Note: the PDK is modified. The flow below ran on IHP SG13G2 with a modified .lib file, in which the cells' delays, pin capacitances and power were randomly rescaled. The results are therefore not those of the original IHP SG13G2. The other PDK files (.lef, .gds, wire RC) are unchanged.

<file path="config.mk">
export PLATFORM = ihp-sg13g2
export DESIGN_NAME = mem_arbiter
export DESIGN_NICKNAME = d
export VERILOG_FILES = /design/src/rtl/mem_arbiter.sv
export SDC_FILE = /design/constraint.sdc
export NUM_CORES = 1
export LEC_CHECK = 0
export BUFFER_PORTS_ARGS = -buffer_cell sg13g2_buf_2
export CORE_MARGIN = 22
export CORE_UTILIZATION = 41
export CTS_CLUSTER_DIAMETER = 40
export DETAILED_ROUTE_END_ITERATION = 8
export LIB_FILES = /design/modified/sg13g2_stdcell_typ_1p20V_25C.lib
export PLACE_DENSITY = 0.77
export SETUP_SLACK_MARGIN = 0.4
export SLEW_MARGIN = 20
export SYNTH_ARGS = -nofsm -noshare
export SYNTH_HDL_FRONTEND = slang
export SYNTH_SLANG_ARGS = --single-unit
</file>
<file path="constraint.sdc">
create_clock -name clk -period 1.25 [get_ports clk]
set_input_delay 0.1875 -clock clk [delete_from_list [all_inputs] [get_ports clk]]
set_output_delay 0.1875 -clock clk [all_outputs]
set_load 0.1 [all_outputs]
</file>
<file path="src/rtl/mem_arbiter.sv">
// mem_arbiter: two-requester round-robin arbiter and initializer for a shared
// single-port memory with synchronous write and 1-cycle registered read.
// After reset the memory is swept with INIT_VALUE, then one access per cycle is
// granted. Read data returns two cycles after the grant on the matching port.
module mem_arbiter #(
   parameter int              AW         = 4,
   parameter int              DW         = 8,
   parameter logic [DW-1:0]   INIT_VALUE = '0
) (
   input  logic          clk,
   input  logic          reset,
   input  logic          r0_req,
   input  logic          r0_we,
   input  logic [AW-1:0] r0_a,
   input  logic [DW-1:0] r0_din,
   input  logic          r1_req,
   input  logic          r1_we,
   input  logic [AW-1:0] r1_a,
   input  logic [DW-1:0] r1_din,
   output logic          r0_gnt,
   output logic          r1_gnt,
   output logic          r0_rvalid,
   output logic          r1_rvalid,
   output logic [DW-1:0] r0_dout,
   output logic [DW-1:0] r1_dout,
   output logic          init_busy,
   output logic [AW-1:0] a,
   output logic [DW-1:0] din,
   output logic          we,
   input  logic [DW-1:0] dout
);

   typedef enum logic {ST_INIT, ST_ARB} state_t;

   state_t        state_q, state_d;
   logic [AW-1:0] cnt_q, cnt_d;
   logic          last_winner_q, last_winner_d;
   logic [AW-1:0] a_q, a_d;
   logic [DW-1:0] din_q, din_d;
   logic          we_q, we_d;
   logic          rd_vld_p1_q, rd_vld_p1_d;
   logic          rd_id_p1_q, rd_id_p1_d;
   logic          rd_vld_p2_q, rd_id_p2_q;
   logic          gnt0, gnt1;

   // Grant selection: single requester wins outright; on conflict the one
   // that did not win last time is served. No grants while sweeping.
   always_comb begin
      gnt0 = 1'b0;
      gnt1 = 1'b0;
      if (state_q == ST_ARB) begin
         if (r0_req && r1_req) begin
            gnt0 = last_winner_q;
            gnt1 = ~last_winner_q;
         end else begin
            gnt0 = r0_req;
            gnt1 = r1_req;
         end
      end
   end

   // Next-state logic: init sweep address generation, memory port loading
   // from the winner, and stage-1 read tag (valid, requester id).
   always_comb begin
      state_d       = state_q;
      cnt_d         = cnt_q;
      last_winner_d = last_winner_q;
      a_d           = a_q;
      din_d         = din_q;
      we_d          = 1'b0;
      rd_vld_p1_d   = 1'b0;
      rd_id_p1_d    = 1'b0;
      case (state_q)
         ST_INIT: begin
            a_d   = cnt_q;
            din_d = INIT_VALUE;
            we_d  = 1'b1;
            cnt_d = cnt_q + 1'b1;
            if (cnt_q == {AW{1'b1}}) begin
               state_d = ST_ARB;
            end
         end
         ST_ARB: begin
            if (gnt0) begin
               a_d           = r0_a;
               din_d         = r0_din;
               we_d          = r0_we;
               last_winner_d = 1'b0;
               rd_vld_p1_d   = ~r0_we;
               rd_id_p1_d    = 1'b0;
            end else if (gnt1) begin
               a_d           = r1_a;
               din_d         = r1_din;
               we_d          = r1_we;
               last_winner_d = 1'b1;
               rd_vld_p1_d   = ~r1_we;
               rd_id_p1_d    = 1'b1;
            end
         end
         default: begin
            state_d = ST_INIT;
         end
      endcase
   end

   // State, memory port and read-return pipeline registers; reset restarts
   // the sweep and discards any read still in flight.
   always_ff @(posedge clk or posedge reset) begin
      if (reset) begin
         state_q       <= ST_INIT;
         cnt_q         <= '0;
         last_winner_q <= 1'b1;
         a_q           <= '0;
         din_q         <= '0;
         we_q          <= 1'b0;
         rd_vld_p1_q   <= 1'b0;
         rd_id_p1_q    <= 1'b0;
         rd_vld_p2_q   <= 1'b0;
         rd_id_p2_q    <= 1'b0;
      end else begin
         state_q       <= state_d;
         cnt_q         <= cnt_d;
         last_winner_q <= last_winner_d;
         a_q           <= a_d;
         din_q         <= din_d;
         we_q          <= we_d;
         rd_vld_p1_q   <= rd_vld_p1_d;
         rd_id_p1_q    <= rd_id_p1_d;
         rd_vld_p2_q   <= rd_vld_p1_q;
         rd_id_p2_q    <= rd_id_p1_q;
      end
   end

   assign r0_gnt    = gnt0;
   assign r1_gnt    = gnt1;
   assign r0_rvalid = rd_vld_p2_q & ~rd_id_p2_q;
   assign r1_rvalid = rd_vld_p2_q & rd_id_p2_q;
   assign r0_dout   = dout;
   assign r1_dout   = dout;
   assign init_busy = (state_q == ST_INIT);
   assign a         = a_q;
   assign din       = din_q;
   assign we        = we_q;

endmodule

</file>
<file path="ihp-sg13g2_excerpts/config.mk">
# Excerpt of ihp-sg13g2/config.mk
# A value set with ?= is a default, which the design's own settings replace.
export DONT_USE_CELLS += \
sg13g2_lgcp_1 \
sg13g2_sighold \
sg13g2_slgcp_1 \
sg13g2_dfrbp_2
export IO_PLACER_V ?= Metal2
export IO_PLACER_H ?= Metal3
export CORE_MARGIN ?= 17.5
export PLACE_DENSITY ?= 0.65
export MIN_ROUTING_LAYER    ?= Metal2
export MAX_ROUTING_LAYER    ?= Metal5
</file>
<file path="ihp-sg13g2_excerpts/tech.lef">
# Excerpt of ihp-sg13g2/lef/sg13g2_tech.lef
LAYER Metal2
  TYPE ROUTING ;
  DIRECTION VERTICAL ;
  PITCH 0.48 ;
  WIDTH 0.20 ;
END Metal2
LAYER Metal3
  TYPE ROUTING ;
  DIRECTION HORIZONTAL ;
  PITCH 0.42 ;
  WIDTH 0.20 ;
END Metal3
LAYER Metal4
  TYPE ROUTING ;
  DIRECTION VERTICAL ;
  PITCH 0.48 ;
  WIDTH 0.20 ;
END Metal4
LAYER Metal5
  TYPE ROUTING ;
  DIRECTION HORIZONTAL ;
  PITCH 0.42 ;
  WIDTH 0.20 ;
END Metal5
# Excerpt of ihp-sg13g2/lef/sg13g2_stdcell.lef
SITE CoreSite
  CLASS CORE ;
  SIZE 0.48 BY 3.78 ;
END CoreSite
</file>
<file path="ihp-sg13g2_excerpts/setRC.tcl">
# Excerpt of ihp-sg13g2/setRC.tcl
# kohm/um and pF/um, for estimates until the routed wires are extracted.
set_layer_rc -layer Metal2 -resistance 2.53519E-03 -capacitance 1.69121E-04
set_layer_rc -layer Metal3 -resistance 1.54329E-03 -capacitance 1.82832E-04
set_layer_rc -layer Metal4 -resistance 6.31424E-04 -capacitance 1.66454E-04
set_layer_rc -layer Metal5 -resistance 6.84051E-04 -capacitance 8.57431E-05
set_wire_rc -signal -resistance 2.07259E-03 -capacitance 1.73072E-04
set_wire_rc -clock -resistance 2.48603E-03 -capacitance 1.44812E-04
</file>
<file path="ihp-sg13g2_excerpts/modified/cells.lib">
/* modified .lib: these are not the original PDK's values */
/* Excerpt of the modified library that the flow read. It holds, for a selection of cell families,
   the type with the most instances after synthesis of the first run. It also covers part of the
   worst setup path after layout of the first run. Delay tables are given for some arcs of that
   path, cut to the rows and columns near its slews and loads. The other tables are samples, cut to
   their first index points. Other cells, attributes and tables are omitted. */
/* /design/modified/sg13g2_stdcell_typ_1p20V_25C.lib (modified) */
library (sg13g2_stdcell_typ_1p20V_25C) {
  delay_model : table_lookup;
  capacitive_load_unit (1,pf);
  leakage_power_unit : "1pW";
  time_unit : "1ns";
  voltage_unit : "1V";
  nom_voltage : 1.2;
  power_lut_template (POWER_7x7ds1) {
    variable_1 : input_transition_time;
    variable_2 : total_output_net_capacitance;
  }
  lu_table_template (TIMING_DELAY_7x7ds1) {
    variable_1 : input_net_transition;
    variable_2 : total_output_net_capacitance;
  }
  power_lut_template (passive_POWER_7x1ds1) {
    variable_1 : input_transition_time;
  }
  cell (sg13g2_a21oi_1) {
    area : 9.072;
    cell_leakage_power : 122.49;
    pin (Y) {
      direction : "output";
      function : "!((A1*A2)+B1)";
      max_capacitance : 0.3;
      timing () {
        related_pin : "A1";
        timing_sense : negative_unate;
        timing_type : combinational;
        cell_rise (TIMING_DELAY_7x7ds1) {
          index_1 ("0.0186, 0.0966, 0.174");
          index_2 ("0.001, 0.0234, 0.039");
          values ( \
            "0.0675507, 0.257332, 0.38698", \
            "0.104613, 0.304073, 0.434331", \
            "0.124901, 0.343371, 0.475286" \
          );
        }
      }
    }
    pin (A1) {
      direction : "input";
      capacitance : 0.00268239;
    }
    pin (A2) {
      direction : "input";
      capacitance : 0.00271405;
    }
    pin (B1) {
      direction : "input";
      capacitance : 0.00256168;
    }
  }
  cell (sg13g2_and2_1) {
    area : 9.072;
    cell_leakage_power : 161.004;
    pin (X) {
      direction : "output";
      function : "(A*B)";
      max_capacitance : 0.3;
      timing () {
        related_pin : "A";
        timing_sense : positive_unate;
        timing_type : combinational;
        cell_rise (TIMING_DELAY_7x7ds1) {
          index_1 ("0.0186, 0.0966, 0.174");
          index_2 ("0.001, 0.0234");
          values ( \
            "0.0769051, 0.156695", \
            "0.114245, 0.195164", \
            "0.138749, 0.220626" \
          );
        }
      }
    }
    pin (A) {
      direction : "input";
      capacitance : 0.00294937;
    }
    pin (B) {
      direction : "input";
      capacitance : 0.0029419;
    }
  }
  cell (sg13g2_buf_1) {
    area : 7.2576;
    cell_leakage_power : 75.0156;
    pin (X) {
      direction : "output";
      function : "A";
      max_capacitance : 0.3;
    }
    pin (A) {
      direction : "input";
      capacitance : 0.00278397;
    }
  }
  cell (sg13g2_buf_8) {
    area : 23.5872;
    pin (X) {
      direction : "output";
      function : "A";
      max_capacitance : 2.4;
      timing () {
        related_pin : "A";
        timing_sense : positive_unate;
        timing_type : combinational;
        cell_rise (TIMING_DELAY_7x7ds1) {
          index_1 ("0.0186, 0.0966, 0.174, 0.3294");
          index_2 ("0.001, 0.1872");
          values ( \
            "0.0586639, 0.135147", \
            "0.0983624, 0.17608", \
            "0.12419, 0.203969", \
            "0.161536, 0.246001" \
          );
        }
      }
    }
    pin (A) {
      direction : "input";
      capacitance : 0.0105359;
    }
  }
  cell (sg13g2_dfrbpq_1) {
    area : 48.9888;
    cell_leakage_power : 403.308;
    pin (Q) {
      direction : "output";
      function : "IQ";
      max_capacitance : 0.3;
    }
    pin (CLK) {
      direction : "input";
      capacitance : 0.00329592;
      internal_power () {
        rise_power (passive_POWER_7x1ds1) {
          index_1 ("0.0186, 0.0966");
          values ( \
            "0.0100526, 0.00970106" \
          );
        }
      }
    }
    pin (D) {
      direction : "input";
      capacitance : 0.00168935;
    }
    pin (RESET_B) {
      direction : "input";
      capacitance : 0.00605313;
    }
    ff (IQ,IQN) {
      clear : "RESET_B'";
      clocked_on : "CLK";
      next_state : "D";
    }
  }
  cell (sg13g2_dfrbpq_2) {
    area : 50.8032;
    pin (Q) {
      direction : "output";
      function : "IQ";
      max_capacitance : 0.6;
      timing () {
        related_pin : "CLK";
        timing_sense : non_unate;
        timing_type : rising_edge;
        cell_fall (TIMING_DELAY_7x7ds1) {
          index_1 ("0.0186, 0.0966");
          index_2 ("0.001, 0.0468");
          values ( \
            "0.221839, 0.304795", \
            "0.271816, 0.354676" \
          );
        }
      }
    }
    pin (CLK) {
      direction : "input";
      capacitance : 0.00330708;
    }
    pin (D) {
      direction : "input";
      capacitance : 0.0016937;
    }
    pin (RESET_B) {
      direction : "input";
      capacitance : 0.00610556;
    }
    ff (IQ,IQN) {
      clear : "RESET_B'";
      clocked_on : "CLK";
      next_state : "D";
    }
  }
  cell (sg13g2_inv_1) {
    area : 5.4432;
    cell_leakage_power : 39.062;
    pin (Y) {
      direction : "output";
      function : "!(A)";
      max_capacitance : 0.3;
      timing () {
        related_pin : "A";
        timing_sense : negative_unate;
        timing_type : combinational;
        cell_rise (TIMING_DELAY_7x7ds1) {
          index_1 ("0.0186, 0.0966, 0.174");
          index_2 ("0.001, 0.0234, 0.039");
          values ( \
            "0.0326979, 0.134986, 0.203738", \
            "0.0633351, 0.202533, 0.274024", \
            "0.0786403, 0.256038, 0.335867" \
          );
        }
      }
    }
    pin (A) {
      direction : "input";
      capacitance : 0.00344094;
    }
  }
  cell (sg13g2_nand2_1) {
    area : 7.2576;
    cell_leakage_power : 73.121;
    pin (Y) {
      direction : "output";
      function : "!(A*B)";
      max_capacitance : 0.3;
    }
    pin (A) {
      direction : "input";
      capacitance : 0.00291479;
    }
    pin (B) {
      direction : "input";
      capacitance : 0.0030079;
    }
  }
  cell (sg13g2_nand2_2) {
    area : 10.8864;
    pin (Y) {
      direction : "output";
      function : "!(A*B)";
      max_capacitance : 0.6;
      timing () {
        related_pin : "A";
        timing_sense : negative_unate;
        timing_type : combinational;
        cell_rise (TIMING_DELAY_7x7ds1) {
          index_1 ("0.0186, 0.0966, 0.174");
          index_2 ("0.001, 0.0468, 0.078");
          values ( \
            "0.0300539, 0.127439, 0.191197", \
            "0.0572887, 0.190147, 0.256118", \
            "0.070448, 0.239556, 0.313335" \
          );
        }
      }
      timing () {
        related_pin : "B";
        timing_sense : negative_unate;
        timing_type : combinational;
        cell_fall (TIMING_DELAY_7x7ds1) {
          index_1 ("0.0186, 0.0966");
          index_2 ("0.001, 0.0468");
          values ( \
            "0.0493035, 0.195782", \
            "0.0843126, 0.250125" \
          );
        }
      }
    }
    pin (A) {
      direction : "input";
      capacitance : 0.00564754;
    }
    pin (B) {
      direction : "input";
      capacitance : 0.00577026;
    }
  }
  cell (sg13g2_nor2_2) {
    area : 10.8864;
    pin (Y) {
      direction : "output";
      function : "!(A+B)";
      max_capacitance : 0.3;
      timing () {
        related_pin : "B";
        timing_sense : negative_unate;
        timing_type : combinational;
        cell_rise (TIMING_DELAY_7x7ds1) {
          index_1 ("0.0966, 0.174");
          index_2 ("0.001, 0.0234, 0.039");
          values ( \
            "0.0722189, 0.186539, 0.251895", \
            "0.0870044, 0.226258, 0.297395" \
          );
        }
      }
    }
    pin (A) {
      direction : "input";
      capacitance : 0.00748628;
    }
    pin (B) {
      direction : "input";
      capacitance : 0.00722957;
    }
  }
  cell (sg13g2_nor3_1) {
    area : 9.072;
    cell_leakage_power : 79.8706;
    pin (Y) {
      direction : "output";
      function : "!(A+B+C)";
      max_capacitance : 0.3;
      internal_power () {
        related_pin : "C";
        rise_power (POWER_7x7ds1) {
          index_1 ("0.0186, 0.0966, 0.174");
          index_2 ("0.001, 0.0234");
          values ( \
            "0.0026707, 0.00296447", \
            "0.00254933, 0.00277159", \
            "0.00265521, 0.00272146" \
          );
        }
      }
    }
    pin (A) {
      direction : "input";
      capacitance : 0.00388416;
    }
    pin (B) {
      direction : "input";
      capacitance : 0.00389872;
    }
    pin (C) {
      direction : "input";
      capacitance : 0.0037394;
    }
  }
  cell (sg13g2_o21ai_1) {
    area : 9.072;
    cell_leakage_power : 94.98;
    pin (Y) {
      direction : "output";
      function : "!((A1+A2)*B1)";
      max_capacitance : 0.3;
      timing () {
        related_pin : "A1";
        timing_sense : negative_unate;
        timing_type : combinational;
        cell_rise (TIMING_DELAY_7x7ds1) {
          index_1 ("0.0186, 0.0966, 0.174");
          index_2 ("0.001, 0.0234");
          values ( \
            "0.120315, 0.402529", \
            "0.171627, 0.460858", \
            "0.204991, 0.510777" \
          );
        }
      }
      internal_power () {
        related_pin : "B1";
        rise_power (POWER_7x7ds1) {
          index_1 ("0.0186, 0.0966, 0.174");
          index_2 ("0.001, 0.0234");
          values ( \
            "0.00176066, 0.00229458", \
            "0.00160122, 0.0020492", \
            "0.00175537, 0.00189881" \
          );
        }
      }
    }
    pin (A1) {
      direction : "input";
      capacitance : 0.00374242;
    }
    pin (A2) {
      direction : "input";
      capacitance : 0.00370807;
    }
    pin (B1) {
      direction : "input";
      capacitance : 0.00356269;
    }
  }
  cell (sg13g2_xnor2_1) {
    area : 14.5152;
    cell_leakage_power : 190.872;
    pin (Y) {
      direction : "output";
      function : "!(A^B)";
      max_capacitance : 0.3;
      timing () {
        related_pin : "A";
        timing_sense : non_unate;
        timing_type : combinational;
        cell_rise (TIMING_DELAY_7x7ds1) {
          index_1 ("0.0186, 0.0966");
          index_2 ("0.001, 0.0234");
          values ( \
            "0.0892096, 0.305721", \
            "0.134378, 0.358476" \
          );
        }
      }
    }
    pin (A) {
      direction : "input";
      capacitance : 0.00545314;
    }
    pin (B) {
      direction : "input";
      capacitance : 0.00493566;
    }
  }
}
</file>
(results with the modified .lib)
# After elaboration in Yosys (flattened, before gate mapping)
# Cells that the tools add are included.
dict set report totals {
  register_bits 23
  output_inout_bits 34
  word_cells 46
}
dict set report op_classes {
  n_addsub 1
  eq_ne 2
  n_mux 23
  bitwise_logic 7
  reduce_logical 3
}
# op count
set op_table {}
lappend op_table {{1-bit two-way mux} 16}
lappend op_table {{8-bit two-way mux} 2}
lappend op_table {{8-bit one-hot mux with 2 select lines} 1}
lappend op_table {{4-bit two-way mux} 2}
lappend op_table {{4-bit one-hot mux with 2 select lines} 1}
lappend op_table {{1-bit inverter} 5}
lappend op_table {{4-bit by 1-bit adder with 4-bit output (second input constant)} 1}
lappend op_table {{4-bit equality test (second input constant)} 1}
lappend op_table {{3-bit != test (second input constant)} 1}
lappend op_table {{1-bit AND} 2}
lappend op_table {{1-bit one-hot mux with 2 select lines} 1}
lappend op_table {{2-bit AND reduction} 1}
lappend op_table {{2-bit nonzero test} 1}
lappend op_table {{1-bit logical AND} 1}

# Logic depth before layout (Yosys ltp)
# Gate-level depths: netlist of the first run.
dict set report logic_depth {
  depth_word 6
  ltp_mapped 6
  mapped_depth_nobuf 4
}

# Worst setup path after synthesis of the first run
# Ideal clock, no wire load.
dict set report synth_path {
  kind {reg-to-output}
  startpoint {register state_q}
  endpoint {output r0_gnt}
  arrival_ns 1.614
  path_slack_ns -0.551
  stages_incl_launch_ff 4
  path_cell_list {dfrbpq_1 inv_1 buf_2 nor2_1}
}
dict set report synth_between {
  elab_chain_cells 1
}
# item line
set synth_lines {}
lappend synth_lines {{from (decl)} 35} ;# state_t state_q, state_d;
lappend synth_lines {{from (signal assigned)} 121} ;# state_q <= state_d;
lappend synth_lines {{1-bit two-way mux} 51} ;# if (state_q == ST_ARB) begin
lappend synth_lines {{to (decl)} 20} ;# output logic r0_gnt,
# Every way passes these cells.

# Final worst setup path of the first run
dict set report layout_path {
  startpoint {register last_winner_q}
  endpoint {output r0_gnt}
}
dict set report layout_between {
  elab_chain_cells 2
}
# item line
set layout_lines {}
lappend layout_lines {{from (decl)} 37} ;# logic last_winner_q, last_winner_d;
lappend layout_lines {{from (signal assigned)} 123} ;# last_winner_q <= last_winner_d;
lappend layout_lines {{1-bit two-way mux} 52} ;# if (r0_req && r1_req) begin
lappend layout_lines {{1-bit two-way mux} 51}
# Every way passes these cells.

# Use of the excerpt's cells after synthesis of the first run
# lib_cell count area_um2
set synth_cell_usage {}
lappend synth_cell_usage {dfrbpq_1 23 1126.7}
lappend synth_cell_usage {o21ai_1 18 163.3}
lappend synth_cell_usage {nor3_1 17 154.2}
lappend synth_cell_usage {buf_1 17 123.4}
lappend synth_cell_usage {inv_1 8 43.5}
lappend synth_cell_usage {a21oi_1 6 54.4}
lappend synth_cell_usage {nand2_1 5 36.3}
lappend synth_cell_usage {xnor2_1 4 58.1}
lappend synth_cell_usage {nand2_2 3 32.7}
lappend synth_cell_usage {and2_1 2 18.1}
lappend synth_cell_usage {buf_8 1 23.6}
lappend synth_cell_usage {nor2_2 1 10.9}
lappend synth_cell_usage {{other types (11)} 31 283.0}
lappend synth_cell_usage {total 136 2128.3}

# Slew, load and delay along the final worst setup path of the first run
# Loads are pin plus wire capacitance. Wire resistance can move a delay away from a plain table lookup.
dict set report layout_launch {
  kind {reg-to-output}
  launch_clock_arrival_ns 0.2140
}
# lib_cell pins edges wire_delay_in_ns input_slew_ns fanout load_cap_pF cell_delay_ns t_out_ns
set layout_path_arcs {}
lappend layout_path_arcs {dfrbpq_2 CLK->Q rise->fall 0.0000 0.0539 3 0.0154 0.2704 0.4844}
lappend layout_path_arcs {nand2_2 A->Y fall->rise 0.0002 0.0485 3 0.0213 0.0897 0.5744}
lappend layout_path_arcs {nand2_2 B->Y rise->fall 0.0002 0.0871 3 0.0253 0.1667 0.7412}
lappend layout_path_arcs {nor2_2 B->Y fall->rise 0.0002 0.1422 1 0.0170 0.1729 0.9144}
lappend layout_path_arcs {buf_8 A->X rise->rise 0.0003 0.1461 1 0.1064 0.1579 1.0726}
dict set report layout_path_end {
  arrival_ns 1.0752
  required_ns 1.0625
  path_slack_ns -0.0127
}

(results with the modified .lib)
==> run metrics, run 1 <==
final setup fails=1; Critical Setup Path Class=flop to primary output; boundary pin count=between 70 and 80; average cell area after synthesis=15.65 sq um; Leak=96.69 nW; status=finished, violations left; Core Area=0.004866 sq mm; Final Slew Violations=0; crit end category=primary output; DRC Markers=0; Pwr Density=586.9 mW/mm^2; total track usage=0.05371; mapped cell area=roughly 0.0021 sq mm; CP Depth=4; total grt overflow=0; CP delay by family, top=simple AND/OR/NAND/NOR gates; WP data arrival=between 1000 and 1500 ps; worst-margin pin slew=344.0 ps; Die Y=roughly 120 um; worst skew pair latency=210 ps; post-layout min period=1263 ps; Root Buffer=buf_4; leading post-synthesis cells by cell area=dfrbpq_1 (53%), o21ai_1 (7.7%), nor3_1 (7.2%); most used cell, CP=nand2_2; distinct cell type count of the synthesized netlist=23; GP Congestion=0.5403; DP Cell Count=172; Crit path largest cell delay=270 ps; commonest non-fill, non-tap cell in the layout=buf_2; worst r2r path cells=4; number of global-route vias before repair=around 1100; first-pass GRT wire length=just under 8 mm; RSZ-0062 raised after global routing=yes; Avg WL per Cell=28.57 um; DR vias/cell=5.909; Area growth syn-to-layout=52.86%; Clk pin slew, worst setup/hold paths=50 ps; top-area cell type share of the netlist area=0.5294; number of clock sinks=23; Core Rows=18; share of post-route cells with drive strength above 1=0.5838; most frequent cells in the layout=buf_2 (35), buf_8 (25), o21ai_1 (18); max reg flops=8; crit path capture=r0_gnt; max cap viols=0; Die X-Extent=116.1 um; fin cells=197; CP Buf/Inv Count=1; fin nets=between 200 and 250; n_taps=0; sequential area share after synthesis=0.5294; post-place setup slack=-34.63 ps; hpwl dp=around 3.9 mm; largest net degree at the start of global routing=9; syn nets=approximately 170; Inserted Clock Buffers=5; violated checks=setup timing; largest area contributor in the netlist=dfrbpq_1; port bufs=between 40 and 50; HP Class=input port to flop; First-pass DRT Iterations=4; CTS tree=done; Rel. slew slack=0.8628; VDD IR max=6.008 mV; Worst EP required=1060 ps; Total Wirelength=5.628 mm; antenna-violating nets left=0; R2R Path Start=last_winner_q; yosys synthesis warning count=1; cells after synthesis=between 100 and 150; die area=0.01347 sq mm; slowest CP cell=dfrbpq_2; Max Freq=~790 MHz; Final Hold Viols=0; diode count=0; Via Count=1164; antenna violations before repair=0; PnR worst setup slack=-12.69 ps; CP startpoint kind=flop; max-fanout violation count=0; initial drt markers=about 110; htree depth=2; crit path cell chain=nand2_2, nand2_2, nor2_2, buf_8; R2R Setup Slk=10 ps; skew final=7.581 ps; #FFs+latches synth=23; setup TNS=-12.69 ps; Max clock buf depth=2; Starting Density=0.4374; critical-path maximum fanout=3; critical path launch point=last_winner_q; Hold Buf Count CTS=0; Tcrit/Tclk final=1.010; R2R Path End=a[2]
==> stage by stage <==
stage / area (sq um) / total power, W / utilization / hold WS (ps)
4_1_cts: 3019 / 0.001860 / 0.6204 / 240.5
3_3_place_gp: 2591 / 0.001420 / 0.5324 / 248.5
6_report: 3253 / 0.001909 / 0.6685 / 221.2
3_5_place_dp: 2591 / 0.001427 / 0.5324 / 248.5
5_1_grt: 3253 / 0.001967 / 0.6685 / 199.7
2_1_floorplan: 2272 / 0.001421 / - / 247.7
==> metal layers <==
metal   vias up  wire length (um)  GRT usage
Metal1      582                 -          -
Metal2      543              3426     0.1616
Metal3       39              1989    0.06557
Metal4        0               212  0.0006966
Metal5        -                 0          0
==> power by group <==
part           total [W]  internal [W]  switching [W]
logic           0.000560      0.000210       0.000350
registers        0.00101      0.000972      0.0000399
clock network   0.000337      0.000152       0.000185
total            0.00191       0.00133       0.000575
==> cell type report <==
| class | count | area (sq um) |
|---|---|---|
| Multi-Input combinational cell | 83 | 885.4 |
| Fill cell | 220 | 1613 |
| Timing Repair Buffer | 75 | 1054 |
| Clock inverter | 1 | 5.443 |
| Sequential cell | 23 | 1154 |
| Inverter | 9 | 74.39 |
| Clock buffer | 6 | 79.83 |
==> cell usage after synthesis <==
library cell	number
buf_1	17
buf_2	2
nor3_1	17
nand2_1	5
inv_2	1
nand4_1	2
and2_1	2
nor2b_1	4
nand2b_1	2
and3_1	1
o21ai_1	18
nor2_2	1
nand3_1	3
inv_1	8
nor2_1	12
buf_4	1
buf_8	1
a221oi_1	1
a21o_1	2
a21oi_1	6
nand2_2	3
dfrbpq_1	23
xnor2_1	4
==> worst register-to-register path, delay by kind of cell (launching register included) <==
family / cells / stage delay [ps]
AOI/OAI and AO/OA: 2 / 470
DFF: 1 / 280
and+or+nand+nor: 2 / 330
==> worst min-delay path by stage <==
stage                     slack (ps)  cells past startpoint   startpoint          end
after floorplan                  250                      0   rd_id_p1_q   rd_id_p2_q
after global placement           250                      0  rd_vld_p1_q  rd_vld_p2_q
after detailed placement         250                      0  rd_vld_p1_q  rd_vld_p2_q
after CTS                        240                      3    r0_din[0]       din[0]
after global routing             200                      3    r0_din[4]       din[4]
final                            220                      3    r0_din[4]       din[4]
==> what timing repair did <==
item | CTS | global route
setup buffers | 12 | 6
resized for setup | 38 | 31
setup endpoints to repair | 37 | 29
pin swaps | 11 | 13
hold endpoints to repair | 0 | 0
==> cells by family after synthesis <==
| logic type | count (synthesis) | synth area share |
|---|---|---|
| flops | 23 | 0.5294 |
| xor+xnor | 4 | 0.02728 |
| buf+inv | 30 | 0.1083 |
| compound gates | 27 | 0.1211 |
| simple gates | 52 | 0.2140 |
(Power assumes the default switching activity.)
==> run 2: changes to the inputs <==
--- a/config.mk
+++ b/config.mk
@@ -9,6 +9,7 @@
 export CORE_MARGIN = 22
 export CORE_UTILIZATION = 41
 export CTS_CLUSTER_DIAMETER = 40
+export CTS_CLUSTER_SIZE = 8
 export DETAILED_ROUTE_END_ITERATION = 8
 export LIB_FILES = /design/modified/sg13g2_stdcell_typ_1p20V_25C.lib
 export PLACE_DENSITY = 0.77
==> constraint.sdc (replaced) <==
create_clock -name clk -period 1.25 [get_ports clk]
set_input_delay 0.125 -clock clk [delete_from_list [all_inputs] [get_ports clk]]
set_output_delay 0.125 -clock clk [all_outputs]
set_load 0.1 [all_outputs]
(results with the modified .lib)
==> run metrics, run 2 (synthesis results as in run 1) <==
GP Congestion=0.5453 (was 0.5403); FF/Latch Area=0.001156 sq mm (was 0.001154 sq mm); Pwr Density=591.2 mW/mm^2 (was 586.9 mW/mm^2); slowest CP cell=dfrbpq_2 (unchanged); switching pwr=0.0005527 W (was 0.0005751 W); n_taps=0 (unchanged); Clock power frac=0.183 (was 0.177); Root Buffer=buf_4 (unchanged); Worst Hold Depth=3 (unchanged); setup TNS=0 ps (was -12.69 ps); largest net degree at the start of global routing=9 (unchanged); max reg flops=8 (unchanged); Net Sw Frac=0.3001 (was 0.3012); sequential power share=0.545 (was 0.530); crit end category=primary output (unchanged); Starting Density=0.4374 (unchanged); max-fanout violation count=0 (unchanged); post-layout min period=1183 ps (was 1263 ps); worst-margin pin slew=270.0 ps (was 344.0 ps); Core Area=0.004866 sq mm (unchanged); Max clock buf depth=2 (unchanged); R2R Path Start=last_winner_q (unchanged); First-pass DRT Iterations=4 (unchanged); Leak=96.36 nW (was 96.69 nW); most used cell, CP=buf_8 (was nand2_2); Final Hold Viols=0 (unchanged); first-pass GRT wire length=7.920 mm (was 7.804 mm); Final Slew Violations=0 (unchanged); skew final=5.277 ps (was 7.581 ps); hpwl dp=4.080 mm (was 3.919 mm); number of global-route vias before repair=1144 (was 1098); crit path cell chain=inv_4, buf_8, buf_1, nor2_2, buf_8 (was nand2_2, nand2_2, nor2_2, buf_8); htree depth=2 (unchanged); number of clock sinks=23 (unchanged); total grt overflow=0 (unchanged); R2R Path End=a[2] (unchanged); HP Class=input port to flop (unchanged); DR vias/cell=5.589 (was 5.909); most frequent cells in the layout=buf_2 (37), buf_4 (19), o21ai_1 (18) (was buf_2 (35), buf_8 (25), o21ai_1 (18)); worst r2r path cells=5 (was 4); Worst EP required=1120 ps (was 1060 ps); Avg WL per Cell=27.22 um (was 28.57 um); boundary pin count=72 (unchanged); Inserted Clock Buffers=5 (unchanged); DRC Markers=0 (unchanged); Fill cells=240 (was 220); total track usage=0.05408 (was 0.05371); RSZ-0062 raised after global routing=yes (unchanged); Core Rows=18 (unchanged); antenna violations before repair=0 (unchanged); die area=0.01347 sq mm (unchanged); VDD IR max=4.079 mV (was 6.008 mV); Clk pin slew, worst setup/hold paths=50 ps (about the same); WP data arrival=1060 ps (was 1080 ps); commonest non-fill, non-tap cell in the layout=buf_2 (unchanged); CP startpoint kind=flop (unchanged); Crit path largest cell delay=310 ps (was 270 ps); final setup fails=0 (was 1); max cap viols=0 (unchanged); Total Wirelength=5.362 mm (was 5.628 mm); critical-path maximum fanout=8 (was 3); Critical Setup Path Class=flop to primary output (unchanged); diode count=0 (unchanged); Die X-Extent=116.1 um (unchanged); port bufs=47 (unchanged); Tcrit/Tclk final=0.9465 (was 1.010); Via Count=1101 (was 1164); worst skew pair latency=210 ps (about the same); P_int=0.001289 W (was 0.001334 W); hold_sp=r0_din[4] (unchanged); share of post-route cells with drive strength above 1=0.6091 (was 0.5838); initial drt markers=79 (was 107); Worst Hold End=din[4] (unchanged); antenna-violating nets left=0 (unchanged); fin nets=234 (was 235); CTS tree=done (unchanged); Die Y=116.1 um (unchanged); Rel. slew slack=0.8923 (was 0.8628); R2R Setup Slk=80 ps (was 10 ps); area occupied by multi-input gates=925.3 sq um (was 885.4 sq um); status=complete, no violations (was finished, violations left); fin util=0.6402 (was 0.6685); Area growth syn-to-layout=46.38% (was 52.86%); Combinational Power Share=0.272 (was 0.293); Max Freq=845.2 MHz (was 792.0 MHz)
## run 2: changes by cell type in the layout (fill, tap and decap cells not counted), moves of 2 or more
cell    change
buf_8      -17
buf_4      +14
nor3_1      -5
nor3_2      +5
buf_2       +2
nor2_1      +2
nor2_2      -2
## run 2: repair_timing
item / 4_1_cts / 5_1_grt
pin swaps: 11 / 12
setup buffers: 10 / 5
endpoints found under the setup margin: 25 / 37
hold buffers: 0 / 0
gates resized for setup: 21 / 24
## run 2: area by class of cell
cell class                      count  area share
Clock buffer                        7     0.02796
Clock inverter                      1    0.001747
Inverter                            9     0.02155
Multi-Input combinational cell     83      0.2970
Sequential cell                    23      0.3710
Timing Repair Buffer               74      0.2807
## run 2: per-layer routing
layer,vias to the layer above,wire length (um),GRT usage
Metal5,-,0,0
Metal4,0,61,0.001393
Metal3,20,1900,0.06661
Metal2,499,3400,0.1613
Metal1,582,-,-
## run 2: power by group through the flow
stage                     Sequential [W]  Clock, W  Combinational, W
after global routing             0.00101  0.000364          0.000525
after global placement           0.00101         0          0.000421
final                            0.00100  0.000338          0.000501
after CTS                        0.00100  0.000343          0.000465
after floorplan                  0.00118         0          0.000248
after detailed placement         0.00101         0          0.000427
## run 2: worst max-delay path, delay by kind of cell (launching register included)
family | cells | cell delay (ps)
buffers and inverters | 4 | 410
AND/OR/NAND/NOR | 1 | 120
flip-flops | 1 | 310
## run 2: how the worst max path moves through the flow
stage                   from  slack (ps)  depth (start not counted)     end
3_5_place_dp          r1_req           5                          6  din[2]
5_1_grt        last_winner_q         0.5                          5    a[1]
6_report             state_q          70                          5  r0_gnt
4_1_cts        last_winner_q         100                          5  r0_gnt
2_1_floorplan  last_winner_q          70                          4  r0_gnt
3_3_place_gp          r1_req          90                          6  din[4]
## run 2: per-stage QoR
step,setup WS (ps),instances,hold slack [ps],power [W],instance area [sq um]
2_1_floorplan,71.68,136,247.7,0.001430,2337
3_3_place_gp,87.94,174,250.7,0.001431,2635
3_5_place_dp,5.135,174,250.7,0.001440,2635
4_1_cts,95.11,192,157.7,0.001808,2936
5_1_grt,0.5221,197,161.4,0.001897,3115
6_report,66.89,197,163.1,0.001842,3115
==> run 3: changes to the inputs <==
--- a/config.mk
+++ b/config.mk
@@ -12,7 +12,7 @@
 export CTS_CLUSTER_SIZE = 8
 export DETAILED_ROUTE_END_ITERATION = 8
 export LIB_FILES = /design/modified/sg13g2_stdcell_typ_1p20V_25C.lib
-export PLACE_DENSITY = 0.77
+export PLACE_DENSITY = 0.8
 export SETUP_SLACK_MARGIN = 0.4
 export SLEW_MARGIN = 20
 export SYNTH_ARGS = -nofsm -noshare
(results with the modified .lib)
==> run metrics, run 3 (synthesis results as in run 1) <==
Worst Hold End=din[1] (was din[4]); fin cells=200 (was 197); Via Count=1194 (was 1101); crit end category=primary output (unchanged); worst skew pair latency=210 ps (about the same); area occupied by multi-input gates=958.0 sq um (was 925.3 sq um); Max Freq=842.9 MHz (was 845.2 MHz); Area growth syn-to-layout=51.66% (was 46.38%); DR vias/cell=5.970 (was 5.589); htree depth=2 (unchanged); post-layout min period=1186 ps (was 1183 ps); Max clock buf depth=2 (unchanged); GP Congestion=0.5218 (was 0.5453); Avg WL per Cell=28.26 um (was 27.22 um); Core Area=0.004866 sq mm (unchanged); worst r2r path cells=5 (unchanged); Root Buffer=buf_4 (unchanged); Inserted Clock Buffers=5 (unchanged); most used cell, CP=nand2_2 (was buf_8); DP Area=0.002653 sq mm (was 0.002635 sq mm); HP Class=input port to flop (unchanged); Pwr Density=574.5 mW/mm^2 (was 591.2 mW/mm^2); boundary pin count=72 (unchanged); RSZ-0062 raised after global routing=yes (unchanged); total track usage=0.05281 (was 0.05408); Starting Density=0.4374 (unchanged); status=complete, no violations (unchanged); number of clock sinks=23 (unchanged); CP startpoint kind=flop (unchanged); hpwl dp=4.025 mm (was 4.080 mm); Hold Buf Count CTS=0 (unchanged); final setup fails=0 (unchanged); first-pass GRT wire length=7.898 mm (was 7.920 mm); Die X-Extent=116.1 um (unchanged); antenna violations before repair=0 (unchanged); largest net degree at the start of global routing=9 (unchanged); Final Slew Violations=0 (unchanged); final non-filler cell area=0.003228 sq mm (was 0.003115 sq mm); crit path cell chain=nand2_2, nand2_2, buf_2, nor2_2, buf_8 (was inv_4, buf_8, buf_1, nor2_2, buf_8); share of post-route cells with drive strength above 1=0.6450 (was 0.6091); DP Cell Count=173 (was 174); power consumption=0.001854 W (was 0.001842 W); WP data arrival=1060 ps (about the same); DRC Markers=0 (unchanged); CTS tree=done (unchanged); hold_sp=r0_din[1] (was r0_din[4]); Crit path largest cell delay=260 ps (was 310 ps); commonest non-fill, non-tap cell in the layout=buf_2 (unchanged); fin nets=237 (was 234); VDD IR max=6.347 mV (was 4.079 mV); FF/Latch Area=0.001156 sq mm (unchanged); max reg flops=8 (unchanged); worst-margin pin slew=295.0 ps (was 270.0 ps); Tcrit/Tclk final=0.9491 (was 0.9465); Leak=96.21 nW (was 96.36 nW); Critical Setup Path Class=flop to primary output (unchanged); Core Rows=18 (unchanged); diode count=0 (unchanged); Clk pin slew, worst setup/hold paths=50 ps (about the same); WHS=154.2 ps (was 163.1 ps); n_taps=0 (unchanged); number of global-route vias before repair=1167 (was 1144); Worst EP required=1120 ps (about the same); port bufs=47 (unchanged); First-pass DRT Iterations=4 (unchanged); Worst Hold Depth=3 (unchanged); Fill cells=214 (was 240); initial drt markers=83 (was 79); max-fanout violation count=0 (unchanged); fin util=0.6633 (was 0.6402); critical-path maximum fanout=3 (was 8); skew final=5.466 ps (was 5.277 ps); R2R Path End=a[2] (unchanged); most frequent cells in the layout=buf_2 (37), o21ai_1 (18), buf_4 (18) (was buf_2 (37), buf_4 (19), o21ai_1 (18)); Total Wirelength=5.651 mm (was 5.362 mm); Final Hold Viols=0 (unchanged); die area=0.01347 sq mm (unchanged); antenna-violating nets left=0 (unchanged); Rel. slew slack=0.8824 (was 0.8923); R2R Setup Slk=100 ps (was 80 ps); total grt overflow=0 (unchanged); Die Y=116.1 um (unchanged); max cap viols=0 (unchanged); slowest CP cell=dfrbpq_2 (unchanged); R2R Path Start=last_winner_q (unchanged)
[run 3: power breakdown]
| part | switching, W | internal, W | total [W] |
|---|---|---|---|
| clock network | 0.000181 | 0.000160 | 0.000342 |
| logic | 0.000352 | 0.000160 | 0.000512 |
| registers | 0.0000286 | 0.000972 | 0.00100 |
| total | 0.000562 | 0.00129 | 0.00185 |
[run 3: stage by stage]
step           setup slack, ps  TNS [ps]
6_report                 63.59         0
5_1_grt                 -15.51    -17.67
4_1_cts                  77.07         0
3_5_place_dp             44.13         0
3_3_place_gp             107.0         0
2_1_floorplan            71.68         0
[run 3: final cells by class]
class / instances / area share
multi-input combinational: 83 / 0.2968
clock buffer: 7 / 0.02698
timing repair buffer: 77 / 0.2957
clock inverter: 1 / 0.001686
inverter: 9 / 0.02080
sequential: 23 / 0.3581
[run 3: worst max-delay path by stage]
| stage | startpoint | to | slack (ps) |
|---|---|---|---|
| finish | last_winner_q | r0_gnt | 60 |
| global route | last_winner_q | a[2] | -20 |
| CTS | last_winner_q | a[0] | 80 |
| detailed placement | r1_req | a[0] | 40 |
| global placement | last_winner_q | rd_vld_p1_q | 110 |
| floorplan | last_winner_q | r0_gnt | 70 |
[run 3: critical path, delay by kind of cell (launching register included)]
kind          cells  cell delay [ps]
simple gates      3              320
flops             1              260
buf+inv           2              270
[run 3: layer usage]
layer | vias up | track usage | routed length [um] | part of all wire
Metal1 | 584 | - | - | -
Metal2 | 569 | 0.1571 | 3428 | 0.61
Metal3 | 41 | 0.06609 | 1991 | 0.35
Metal4 | 0 | 0.0003483 | 231 | 0.041
Metal5 | - | 0 | 0 | 0
[run 3: timing repair]
| item | 4_1_cts | 5_1_grt |
|---|---|---|
| setup endpoints to repair | 24 | 37 |
| setup buffers | 14 | 5 |
| resized for setup | 21 | 35 |
| cloned | 0 | 0 |
| pin swaps | 9 | 16 |
